$ cat src/rtl/alert_event_logger.sv
// Security alert logger: a first-word fall-through FIFO of offending writes, with overflow
// accounting, per-module lock flags and a registered level interrupt.
module alert_event_logger #(
    parameter int DEPTH          = 8,
    parameter int LOCK_THRESHOLD = 4
) (
    input  logic       clk,
    input  logic       rst,
    input  logic       alertValid,
    input  logic [1:0] unauthorizedModuleID,
    input  logic [3:0] unauthorizedWriteAddress,
    input  logic [3:0] unauthorizedWriteData,
    input  logic       rdReady,
    output logic       rdValid,
    output logic [9:0] rdEntry,
    output logic [4:0] occupancy,
    output logic [1:0] fifoState,
    output logic [7:0] dropCount,
    output logic       overflowFlag,
    input  logic       overflowClear,
    output logic [3:0] moduleLocked,
    input  logic       clearLock,
    input  logic [1:0] clearModuleID,
    output logic       alertIrq
);

    localparam int            AW      = $clog2(DEPTH);
    localparam logic [4:0]    DEPTH_C = 5'(DEPTH);
    localparam logic [3:0]    LOCK_C  = 4'(LOCK_THRESHOLD);
    localparam logic [AW-1:0] PTR_ONE = AW'(1);

    typedef enum logic [1:0] {
        ST_EMPTY   = 2'b00,
        ST_PARTIAL = 2'b01,
        ST_FULL    = 2'b10
    } fifo_state_e;

    fifo_state_e   state_q, state_d;
    logic [9:0]    mem_q [DEPTH];
    logic [AW-1:0] wr_ptr_q, wr_ptr_d, rd_ptr_q, rd_ptr_d;
    logic [4:0]    occ_q, occ_d;
    logic [7:0]    drop_q, drop_d;
    logic          ovf_q, ovf_d;
    logic [3:0]    cnt_q [4];
    logic [3:0]    cnt_d [4];
    logic [3:0]    lock_q, lock_d;
    logic          irq_q, irq_d;
    logic          full_s, pop_s, push_s, drop_s;

    // FIFO pointer/occupancy and overflow bookkeeping
    always_comb begin
        full_s   = (occ_q == DEPTH_C);
        pop_s    = rdValid & rdReady;
        push_s   = alertValid & (~full_s | pop_s);
        drop_s   = alertValid & full_s & ~pop_s;
        wr_ptr_d = push_s ? (wr_ptr_q + PTR_ONE) : wr_ptr_q;
        rd_ptr_d = pop_s ? (rd_ptr_q + PTR_ONE) : rd_ptr_q;
        case ({push_s, pop_s})
            2'b10:   occ_d = occ_q + 5'd1;
            2'b01:   occ_d = occ_q - 5'd1;
            default: occ_d = occ_q;
        endcase
        // A drop coinciding with a clear is still counted
        if (overflowClear) begin
            drop_d = drop_s ? 8'd1 : 8'd0;
        end else if (drop_s && (drop_q != 8'hFF)) begin
            drop_d = drop_q + 8'd1;
        end else begin
            drop_d = drop_q;
        end
        if (drop_s) begin
            ovf_d = 1'b1;
        end else if (overflowClear) begin
            ovf_d = 1'b0;
        end else begin
            ovf_d = ovf_q;
        end
        irq_d = rdValid | ovf_q | (|lock_q);
    end

    // Per-module alert counters and locks; clearLock beats a same-cycle alert
    always_comb begin
        lock_d = lock_q;
        for (int i = 0; i < 4; i++) begin
            cnt_d[i] = cnt_q[i];
            if (clearLock && (clearModuleID == 2'(i))) begin
                cnt_d[i]  = 4'd0;
                lock_d[i] = 1'b0;
            end else if (alertValid && (unauthorizedModuleID == 2'(i)) && (cnt_q[i] != 4'hF)) begin
                cnt_d[i]  = cnt_q[i] + 4'd1;
                lock_d[i] = lock_q[i] | ((cnt_q[i] + 4'd1) >= LOCK_C);
            end else begin
                cnt_d[i]  = cnt_q[i];
                lock_d[i] = lock_q[i] | (cnt_q[i] >= LOCK_C);
            end
        end
    end

    // fifoState next-state logic
    always_comb begin
        state_d = state_q;
        case (state_q)
            ST_EMPTY: begin
                if (push_s) begin
                    state_d = (occ_d == DEPTH_C) ? ST_FULL : ST_PARTIAL;
                end else begin
                    state_d = ST_EMPTY;
                end
            end
            ST_PARTIAL: begin
                if (occ_d == DEPTH_C) begin
                    state_d = ST_FULL;
                end else if (occ_d == 5'd0) begin
                    state_d = ST_EMPTY;
                end else begin
                    state_d = ST_PARTIAL;
                end
            end
            ST_FULL: begin
                if (pop_s && !push_s) begin
                    state_d = ST_PARTIAL;
                end else begin
                    state_d = ST_FULL;
                end
            end
            default: state_d = ST_EMPTY;
        endcase
    end

    // Control state registers
    always_ff @(posedge clk) begin
        if (rst) begin
            state_q  <= ST_EMPTY;
            wr_ptr_q <= '0;
            rd_ptr_q <= '0;
            occ_q    <= 5'd0;
            drop_q   <= 8'd0;
            ovf_q    <= 1'b0;
            lock_q   <= 4'd0;
            irq_q    <= 1'b0;
            for (int i = 0; i < 4; i++) cnt_q[i] <= 4'd0;
        end else begin
            state_q  <= state_d;
            wr_ptr_q <= wr_ptr_d;
            rd_ptr_q <= rd_ptr_d;
            occ_q    <= occ_d;
            drop_q   <= drop_d;
            ovf_q    <= ovf_d;
            lock_q   <= lock_d;
            irq_q    <= irq_d;
            for (int i = 0; i < 4; i++) cnt_q[i] <= cnt_d[i];
        end
    end

    // Entry storage; contents are meaningless while the FIFO is empty
    always_ff @(posedge clk) begin
        if (push_s && !rst) begin
            mem_q[wr_ptr_q] <= {unauthorizedModuleID, unauthorizedWriteAddress, unauthorizedWriteData};
        end
    end

    assign rdValid      = (occ_q != 5'd0);
    assign rdEntry      = mem_q[rd_ptr_q];
    assign occupancy    = occ_q;
    assign fifoState    = state_q;
    assign dropCount    = drop_q;
    assign overflowFlag = ovf_q;
    assign moduleLocked = lock_q;
    assign alertIrq     = irq_q;

endmodule

$ cat config.mk
export PLATFORM = ihp-sg13g2
export DESIGN_NAME = alert_event_logger
export DESIGN_NICKNAME = d
export VERILOG_FILES = /design/src/rtl/alert_event_logger.sv
export SDC_FILE = /design/constraint.sdc
export NUM_CORES = 1
export LEC_CHECK = 0
export CORE_ASPECT_RATIO = 1.5
export CORE_MARGIN = 17
export CORE_UTILIZATION = 41
export CTS_CLUSTER_DIAMETER = 120
export CTS_CLUSTER_SIZE = 5
export DETAILED_ROUTE_END_ITERATION = 8
export DONT_BUFFER_PORTS = 1
export PLACE_DENSITY = 0.6
export SKIP_CTS_REPAIR_TIMING = 1
export SYNTH_ARGS = -nofsm -noshare
export SYNTH_HDL_FRONTEND = slang
export SYNTH_SLANG_ARGS = --single-unit
$ cat constraint.sdc
create_clock -name clk -period 3.7 [get_ports clk]
set_input_delay 0.74 -clock clk [delete_from_list [all_inputs] [get_ports clk]]
set_output_delay 0.74 -clock clk [all_outputs]
set_load 0.05 [all_outputs]
**Word-level counts from Yosys, hierarchy flattened**

Memories as Yosys holds them, arrays and structs flattened. A register that Yosys moved wholly into a read port is not among the register bits.
Index checks and enable logic that the tools add are counted.

- Register bits after elaboration: 27
- RAM bits: 96
- Word-level logic and storage cells: 132
- Memories: 2

Memories:

| name | depth | width | rd ports | clocked after Yosys merged registers in | write ports | RTL line | source |
|---|---|---|---|---|---|---|---|
| mem_q | 8 | 10 | 1 | 1 | 1 | 39 | `logic [9:0] mem_q [DEPTH];` |
| cnt_q | 4 | 4 | 4 | 0 | 4 | 44 | `logic [3:0] cnt_q [4];` |

- $add $sub $neg: 9
- $lt $le $gt $ge: 8
- Equality and inequality tests: 17
- Multiplexer cells: 35
- Bitwise gates (word level): 21
- Reduce and logical (&&, ||, !) cells: 29

Operators with widths:

| kind | count |
|---|---|
| 2-to-1 mux 4 bit | 12 |
| >= comparator 4 x 3 -> 1 bit (second input constant) | 8 |
| adder 4 x 1 -> 4 bit (second input constant) | 4 |
| 2-to-1 mux 8 bit | 2 |
| inequality test 4 bit (second input constant) | 4 |
| logical AND 1 bit | 15 |
| OR 1 bit | 15 |
| 2-to-1 mux 1 bit | 13 |
| equality test 2 bit (second input constant) | 6 |
| equality test 5 x 4 -> 1 bit (second input constant) | 2 |
| case mux 5 bit (2 select lines) | 1 |
| adder 8 x 1 -> 8 bit (second input constant) | 1 |
| equality test 2 x 1 -> 1 bit (second input constant) | 4 |
| 2-to-1 mux 2 bit | 4 |
| inequality test 8 bit (second input constant) | 1 |
| OR reduction 2 bit | 4 |
| adder 3 x 1 -> 3 bit (second input constant) | 2 |
| logical NOT 2 bit | 3 |
| 2-to-1 mux 3 bit | 2 |
| case mux 2 bit (3 select lines) | 1 |
| adder 5 x 1 -> 5 bit (second input constant) | 1 |
| logical NOT 5 bit | 1 |
| nonzero test 5 bit | 1 |
| subtractor 5 x 1 -> 5 bit (second input constant) | 1 |
| 5 further kinds | 11 |

**Depth between registers and ports, before layout**

Gate-level depths: netlist of run 1.

- Depth in word-level cells: 10
- Gate-level depth with buffers: 7

**Worst setup path before layout of run 1**

Ideal clock, no wire load.

- Path type: register to output
- Start: reg occ_q[1] (netlist: occupancy[1])
- End: out rdValid
- Arrival: 1029 ps
- Required time: 2960 ps
- Slack: 1931 ps
- Stages on the path, launching flop included: 4
- Path buffers: 1
- Cells stage by stage: dfrbpq_1 > buf_8 > nor4_2 > nand2_1

- Word-level cells in the longest chain between the ends: 1

RTL lines:

| element | RTL line | source |
|---|---|---|
| start: declaration | 41 | `logic [4:0] occ_q, occ_d;` |
| start signal: assignment | 136 | `occ_q <= 5'd0;` |
| start signal: assignment | 146 | `occ_q <= occ_d;` |
| nonzero test 5 bit | 162 | `assign rdValid = (occ_q != 5'd0);` |
| end: declaration | 14 | `output logic rdValid,` |

Every way passes these cells.

==> results of run 1 <==
==> power by group <==
group / switching [mW] / internal [mW]
clock: 0.510 / 1.28
sequential: 0.0767 / 2.07
combinational: 0.199 / 0.184
==> final cells by class <==
cell class	instances	area [um^2]	area share, %
clock buffers	49	1500	11.4
multi-input cells	313	4380	33.2
inverters	17	92.5	0.701
tie cells	126	914	6.93
clock inverters	2	10.9	0.0825
repair buffers	17	123	0.935
flip-flops and latches	126	6170	46.8
==> kinds of logic (layout without fill, tap and decap cells) <==
| logic type | Yosys count | after routing | share of synthesized area, % |
|---|---|---|---|
| xor+xnor | 14 | 14 | 1.84 |
| mux | 111 | 111 | 21.8 |
| simple gates | 148 | 148 | 12.4 |
| buf+inv | 54 | 85 | 4.45 |
| compound gates | 40 | 40 | 3.58 |
| flops | 126 | 126 | 55.8 |
| other cells | 1 | 126 | 0.0657 |
==> flip-flops by register name, summed over array words and instances (netlist names), named ones only <==
name,cells
occupancy,5
cnt_q,16
rd_ptr_q,3
fifoState,2
mem_q,80
dropCount,8
alertIrq,1
overflowFlag,1
moduleLocked,4
wr_ptr_q,3
==> synth_stat cells, drive strengths merged <==
library cell,instances
tiehi,1
xnor2,9
a221oi,4
buf,37
nand3b,2
and4,5
mux4,20
and2,9
nand4,3
and3,4
nor2b,8
or2,7
or4,2
nand2b,3
xor2,5
dfrbpq,126
nor3,28
nor4,4
a21oi,17
a22oi,2
or3,1
o21ai,15
nand3,18
nand2,21
a21o,2
inv,17
nor2,33
mux2,91
==> routing by layer <==
layer / vias up / share of wire (%) / GRT usage [%]
Metal4: 2 / 0.49 / 0
Metal3: 30 / 41 / 9.36
Metal1: 2059 / - / -
Metal2: 1708 / 58 / 17.9
Metal5: - / 0.038 / 0
==> cells in the final DEF (no fill, tap or decap), drive strengths merged, types with 18 or more instances in the layout <==
cell	count
nor3	28
nor2	33
nand3	18
buf	66
nand2	21
inv	19
dfrbpq	126
mux4	20
mux2	91
tiehi	126
==> worst max-delay path, cell delays in order (launching register included) <==
cell and delay, ns:
dfrbpq_1 0.33, buf_1 0.41, mux4_1 0.33, mux2_1 0.26
==> metrics by stage <==
step	setup slack [ns]	power, mW	cell area [um^2]
4_1_cts	1.25	4.34	13200
2_1_floorplan	1.93	2.49	12000
6_report	1.27	4.32	13200
3_5_place_dp	1.63	2.55	11700
3_3_place_gp	1.63	2.54	11700
5_1_grt	1.21	4.46	13200
==> path summary, 6_finish.rpt <==
| path | cells after the start | to | slack [ns] | from |
|---|---|---|---|---|
| worst max register to register | 6 | mem_q[4][5] | 1.90 | occupancy[4] |
| worst min-delay path | 2 | mem_q[3][9] | 0.31 | mem_q[3][9] |
| worst max-delay path | 3 | rdEntry[6] | 1.27 | flop |
| worst min register to register | 2 | mem_q[3][9] | 0.31 | mem_q[3][9] |
==> run metrics, run 1 <==
Sink Count 126; CTS tree built; vias in the first global route 4021; All-Layer GR Usage 6.56%; H-tree depth 5; n_taps 0; core area 26200 um^2; clk_skew 0.00432 ns; share of layout cells above drive strength 1 8.46%; Starting DRT DRC Count 198; Pwr Density 327 nW/um^2; critical path fanouts, max 8; Post-Syn Area per Cell 22.4 um^2; non-filler cells, final 650; Die W 168 um; die area 39500 um^2; Synth area leaders dfrbpq_1 56%, mux2_1 15%, mux4_1 6.9%; Final ANT Viol Nets 0; RSZ-0062 raised after global routing false; I/O pins 50; worst vdd ir 5250 uV; max-fanout violation count 1; clk buf depth 3; # diodes 0; Filler cells 1415; Lkg Pwr 901 nW; Ys Warns 1; area share of the largest cell type after synthesis 55.8%; Pre-antenna DRT Iters 4; Clk pin slew, worst setup/hold paths 0.02 ns; Final #Nets 668; kind of critical path reg -> out; sequential share of the synthesized area 55.8%; worst slew pin tran 0.459 ns; Synth Register Bits 126; routed vias/inst 5.84; Inst Count DP 599; Min-Delay Path Class reg -> reg; Metal2 Wirelength 10800 um; worst hold slack 0.313 ns; Critical Path RT 2.96 ns; Row Count 52; maxcap violations 0; Metal4 wire length 90 um; fmax 411 MHz; minimum clock period 2.43 ns; WL final 18500 um; vias 3799; Initial Util 42.1%; largest area contributor in the netlist dfrbpq_1; Setup crit end kind output port; DRC Markers 0; Yosys cell types 34; Final Hold Viols 0; DR WL Metal3 7650 um; status finished with violations; nature of the critical path startpoint flop; worst rel slew slack 81.7%; die height 235 um; setup_tns 0 ns; CTS Root Cell buf_8; Netlist Area Pre-Place 11100 um^2; DPL Wire Length 13500 um; initial antenna violation count 0; crit path DAT 1.69 ns; per-cell routed wire length 28.5 um; Port Buffers 0; final setup fails 0; area grow syn2layout 19.4%; gr ovfl total 0; Inserted Clock Buffers 49; fin util 50.3%; period utilisation layout 65.7%; failing checks fanout limit; Worst-Skew Late Latency 0.36 ns; max-slew violations 0; first-pass GRT wire length 28700 um; post-synthesis cell count 494; GP Congestion 0.499; largest net degree at the start of global routing 22
Power figures use the tool's default switching activity.
==> run 2, diff against run 1 <==
--- a/config.mk
+++ b/config.mk
@@ -12,7 +12,7 @@
 export CTS_CLUSTER_SIZE = 5
 export DETAILED_ROUTE_END_ITERATION = 8
 export DONT_BUFFER_PORTS = 1
-export PLACE_DENSITY = 0.6
+export PLACE_DENSITY = 0.62
 export SKIP_CTS_REPAIR_TIMING = 1
 export SYNTH_ARGS = -nofsm -noshare
 export SYNTH_HDL_FRONTEND = slang
==> constraint.sdc (replaced) <==
create_clock -name clk -period 2.2 [get_ports clk]
set_input_delay 0.44 -clock clk [delete_from_list [all_inputs] [get_ports clk]]
set_output_delay 0.44 -clock clk [all_outputs]
set_load 0.05 [all_outputs]
==> run 2 against run 1 <==
The run still ends with fanout limit unresolved. Setup slack worse by 1.1 ns. Critical path depth stayed put. Sequential share of layout area is 0.15 points lower. Critical endpoint is now rdEntry[8].
==> run metrics, run 2 (synthesized netlist as in run 1, its figures left out) <==
status finished with violations; failing checks fanout limit; Final ANT Viol Nets 0; GP Congestion 0.505; Initial Util 42.1%; vias 3889; Sink Count 126; die area 39500 um^2; worst rel slew slack 74.2%; H-tree depth 5; clk_skew 0.00984 ns; DR WL Metal3 7740 um; clk buf depth 3; WP depth 3; most frequent cells in the layout 126 x dfrbpq_1, 126 x tiehi, 91 x mux2_1; crit path DAT 1.56 ns; gr ovfl total 0; critical path fanouts, max 8; CP cell instances buf_4, mux4_1, mux2_1; maxcap violations 0; Min-Delay Path Class in -> reg; routed vias/inst 5.95; WL final 18200 um; final setup fails 0; R2R Path Start occupancy[0]; n_taps 0; slowest stage delay, CP 0.40 ns; Worst-Skew Late Latency 0.37 ns; r2r setup slk 0.55 ns; CTS Root Cell buf_8; R2R depth 6; Pre-antenna DRT Iters 4; Largest delay share family, worst path multiplexers; max reg flops 80; Starting DRT DRC Count 157; DRC Markers 0; Final #Nets 672; kind of critical path reg -> out; slowest stage cell on the critical path dfrbpq_1; CTS tree built; R2R Path End mem_q[5][0]; RSZ-0062 raised after global routing false; period utilisation layout 91.0%; Final Hold Viols 0; vias in the first global route 4175; initial antenna violation count 0; area grow syn2layout 19.8%; I/O pins 50; max-slew violations 0; per-cell routed wire length 27.8 um; setup_tns 0 ns; All-Layer GR Usage 6.49%; first-pass GRT wire length 28900 um; largest net degree at the start of global routing 22; fmax 500 MHz; Critical Path RT 1.76 ns; core area 26200 um^2; share of layout cells above drive strength 1 9.02%; nature of the critical path startpoint flop; DPL Wire Length 13300 um; Lkg Pwr 895 nW; Largest Register mem_q; Final Total Pwr 7.27 mW; worst vdd ir 6560 uV; Die W 168 um; Pwr Density 549 nW/um^2; Metal2 Wirelength 10300 um; Setup crit end kind output port; Inserted Clock Buffers 49; minimum clock period 2.00 ns; Filler cells 1436; die height 235 um; Port Buffers 0; Row Count 52; worst slew pin tran 0.648 ns; Buffers & Inverters on Critical Path 1; # diodes 0; CP Capture Point rdEntry[8]; Clk pin slew, worst setup/hold paths 0.02 ns; Metal4 wire length 131 um; max-fanout violation count 1
-- run 2: worst reg2reg max path: cells and delay by family, from the launching register on --
kind	cells	stage delay (ns)
flip-flops	1	0.26
AND/OR/NAND/NOR	4	0.88
buffers and inverters	1	0.23
multiplexers	1	0.16
-- run 2: how the worst min path moves through the flow --
stage	startpoint	endpoint	slack (ns)	cells after the start
after CTS	rst	wr_ptr_q[2]	0.15	1
after global routing	rst	alertIrq	0.13	1
final	rst	wr_ptr_q[2]	0.14	1
after detailed placement	mem_q[3][9]	mem_q[3][9]	0.28	2
after global placement	mem_q[3][9]	mem_q[3][9]	0.28	2
after floorplan	mem_q[3][9]	mem_q[3][9]	0.26	2
-- run 2: area by class of cell --
class                      instances  area [um^2]  area share [%]
tie                              126          914            6.91
inverter                          17         92.5           0.699
multi-input combinational        313         4380            33.1
timing repair buffer              21          165            1.25
sequential                       126         6170            46.6
clock inverter                     2         10.9          0.0822
clock buffer                      49         1500            11.4
-- run 2: metrics by stage --
stage	util (%)	setup WS [ns]	cells	hold slack, ns	cell area (um^2)
after floorplan	-	0.731	619	0.262	12000
after global placement	44.7	0.409	603	0.279	11700
after detailed placement	44.7	0.374	603	0.285	11700
after CTS	50.5	0.163	654	0.146	13200
after global routing	50.5	0.120	654	0.131	13200
final	50.5	0.198	654	0.137	13200
-- run 2: where the power goes --
part | total [mW] | switching (mW) | internal, mW
clock network | 3.01 | 0.856 | 2.15
registers | 3.61 | 0.125 | 3.48
logic | 0.651 | 0.340 | 0.310
total | 7.27 | 1.32 | 5.94
-- run 2: routing by layer --
layer	share of wire [%]	track usage, %	vias up
Metal5	0	0	-
Metal4	0.72	0	0
Metal3	43	9.65	32
Metal2	57	17.2	1784
Metal1	-	-	2073
==> run 3, diff against run 2 <==
--- a/config.mk
+++ b/config.mk
@@ -5,6 +5,8 @@
 export SDC_FILE = /design/constraint.sdc
 export NUM_CORES = 1
 export LEC_CHECK = 0
+export CELL_PAD_IN_SITES_DETAIL_PLACEMENT = 1
+export CELL_PAD_IN_SITES_GLOBAL_PLACEMENT = 1
 export CORE_ASPECT_RATIO = 1.5
 export CORE_MARGIN = 17
 export CORE_UTILIZATION = 41
@@ -12,7 +14,7 @@
 export CTS_CLUSTER_SIZE = 5
 export DETAILED_ROUTE_END_ITERATION = 8
 export DONT_BUFFER_PORTS = 1
-export PLACE_DENSITY = 0.62
+export PLACE_DENSITY = 0.71
 export SKIP_CTS_REPAIR_TIMING = 1
 export SYNTH_ARGS = -nofsm -noshare
 export SYNTH_HDL_FRONTEND = slang
==> run 3 against run 2 <==
The flow still finishes with violations (fanout limit). Clock power hardly changed. Clock skew fell by 0.0020 ns. Register-to-register slack better by 0.04 ns. Sequential cell count did not move. Largest power group unchanged.
==> run metrics, run 3 (synthesized netlist as in run 1, its figures left out) <==
initial antenna violation count 0; minimum clock period 2.04 ns; maxcap violations 0; Final ANT Viol Nets 0; Comb power frac 9.1%; Metal4 wire length 162 um; Row Count 52; failing checks fanout limit; die height 235 um; Worst Hold Launch rst; DRC Markers 0; Initial Util 42.1%; R2R depth 6; R2R Path End fifoState[1]; Clk pin slew, worst setup/hold paths 0.03 ns; CTS tree built; worst hold stages 1; kind of critical path reg -> out; core area 26200 um^2; RSZ-0062 raised after global routing false; DR WL Metal3 8000 um; vias 3928; vias in the first global route 4307; All-Layer GR Usage 7.04%; n_taps 0; max reg flops 80; Setup crit end kind output port; worst slew pin tran 0.441 ns; period utilisation layout 92.7%; fmax 490 MHz; Port Buffers 0; H-tree depth 5; crit path DAT 1.60 ns; status finished with violations; Inserted Clock Buffers 49; final setup fails 0; first-pass GRT wire length 31200 um; Die W 168 um; largest net degree at the start of global routing 22; Critical Path RT 1.76 ns; worst rel slew slack 82.4%; Metal2 Wirelength 11500 um; Lkg Pwr 839 nW; max-fanout violation count 1; routed vias/inst 5.97; R2R Path Start occupancy[1]; most frequent cells in the layout 126 x dfrbpq_1, 126 x tiehi, 91 x mux2_1; Largest Register mem_q; Hold EP occupancy[4]; Min-Delay Path Class in -> reg; share of layout cells above drive strength 1 9.27%; Pwr Density 550 nW/um^2; Inst Count DP 607; Starting DRT DRC Count 170; CTS Root Cell buf_8; Int Power 5.95 mW; Pre-antenna DRT Iters 4; nature of the critical path startpoint flop; WL final 19700 um; non-filler cells, final 658; die area 39500 um^2; worst vdd ir 6450 uV; Final Total Pwr 7.30 mW; critical path fanouts, max 7; worst hold slack 0.140 ns; net switching fraction of the power 18.5%; clk_skew 0.00783 ns; per-cell routed wire length 29.9 um; GP Congestion 0.494; Worst-Skew Late Latency 0.36 ns; r2r setup slk 0.59 ns; Sink Count 126; setup_tns 0 ns; Final Hold Viols 0; max-slew violations 0; sequential power share 49.4%; I/O pins 50; P_sw 1.35 mW; area grow syn2layout 20.1%; # diodes 0; gr ovfl total 0; DPL Wire Length 14400 um; clk buf depth 3; Final #Nets 676; Clock power frac 41.5%
-- run 3: metal layers --
layer | track usage, % | vias to the layer above | part of all wire, %
Metal1 | - | 2078 | -
Metal5 | 0 | - | 0
Metal3 | 10.2 | 35 | 41
Metal2 | 19.0 | 1815 | 59
Metal4 | 0 | 0 | 0.82
-- run 3: worst max-delay path by stage --
stage / start / cells after the start / slack (ns) / endpoint
floorplan: occupancy[1] / 3 / 0.73 / rdValid
global placement: flop / 4 / 0.54 / rdEntry[6]
detailed placement: rdReady / 6 / 0.49 / mem_q[2][3]
CTS: flop / 4 / 0.14 / rdEntry[6]
global route: flop / 4 / 0.08 / rdEntry[6]
finish: flop / 4 / 0.16 / rdEntry[6]
-- run 3: area by class of cell --
type | count | area (um^2)
timing repair buffer | 25 | 198
sequential | 126 | 6170
multi-input combinational | 313 | 4380
clock buffer | 49 | 1500
tie | 126 | 914
fill | 1615 | 13000
clock inverter | 2 | 10.9
inverter | 17 | 92.5
-- run 3: per-stage QoR --
step	util, %	setup slack, ns	instance area (um^2)
global placement	44.8	0.539	11800
finish	50.6	0.160	13300
floorplan	-	0.731	12000
detailed placement	44.8	0.495	11800
CTS	50.6	0.137	13300
global route	50.6	0.0811	13300
-- run 3: power groups by stage --
stage          Clock, mW  Combinational [mW]  Sequential [mW]
4_1_cts             3.06               0.669             3.61
3_3_place_gp           0               0.651             3.63
3_5_place_dp           0               0.664             3.63
6_report            3.03               0.665             3.61
5_1_grt             3.19               0.724             3.63
2_1_floorplan          0               0.595             3.59
-- run 3: critical path, stage by stage, from the launching register on --
cell	delay, ns
dfrbpq_1	0.33
buf_4	0.23
buf_2	0.17
mux4_1	0.26
mux2_1	0.25
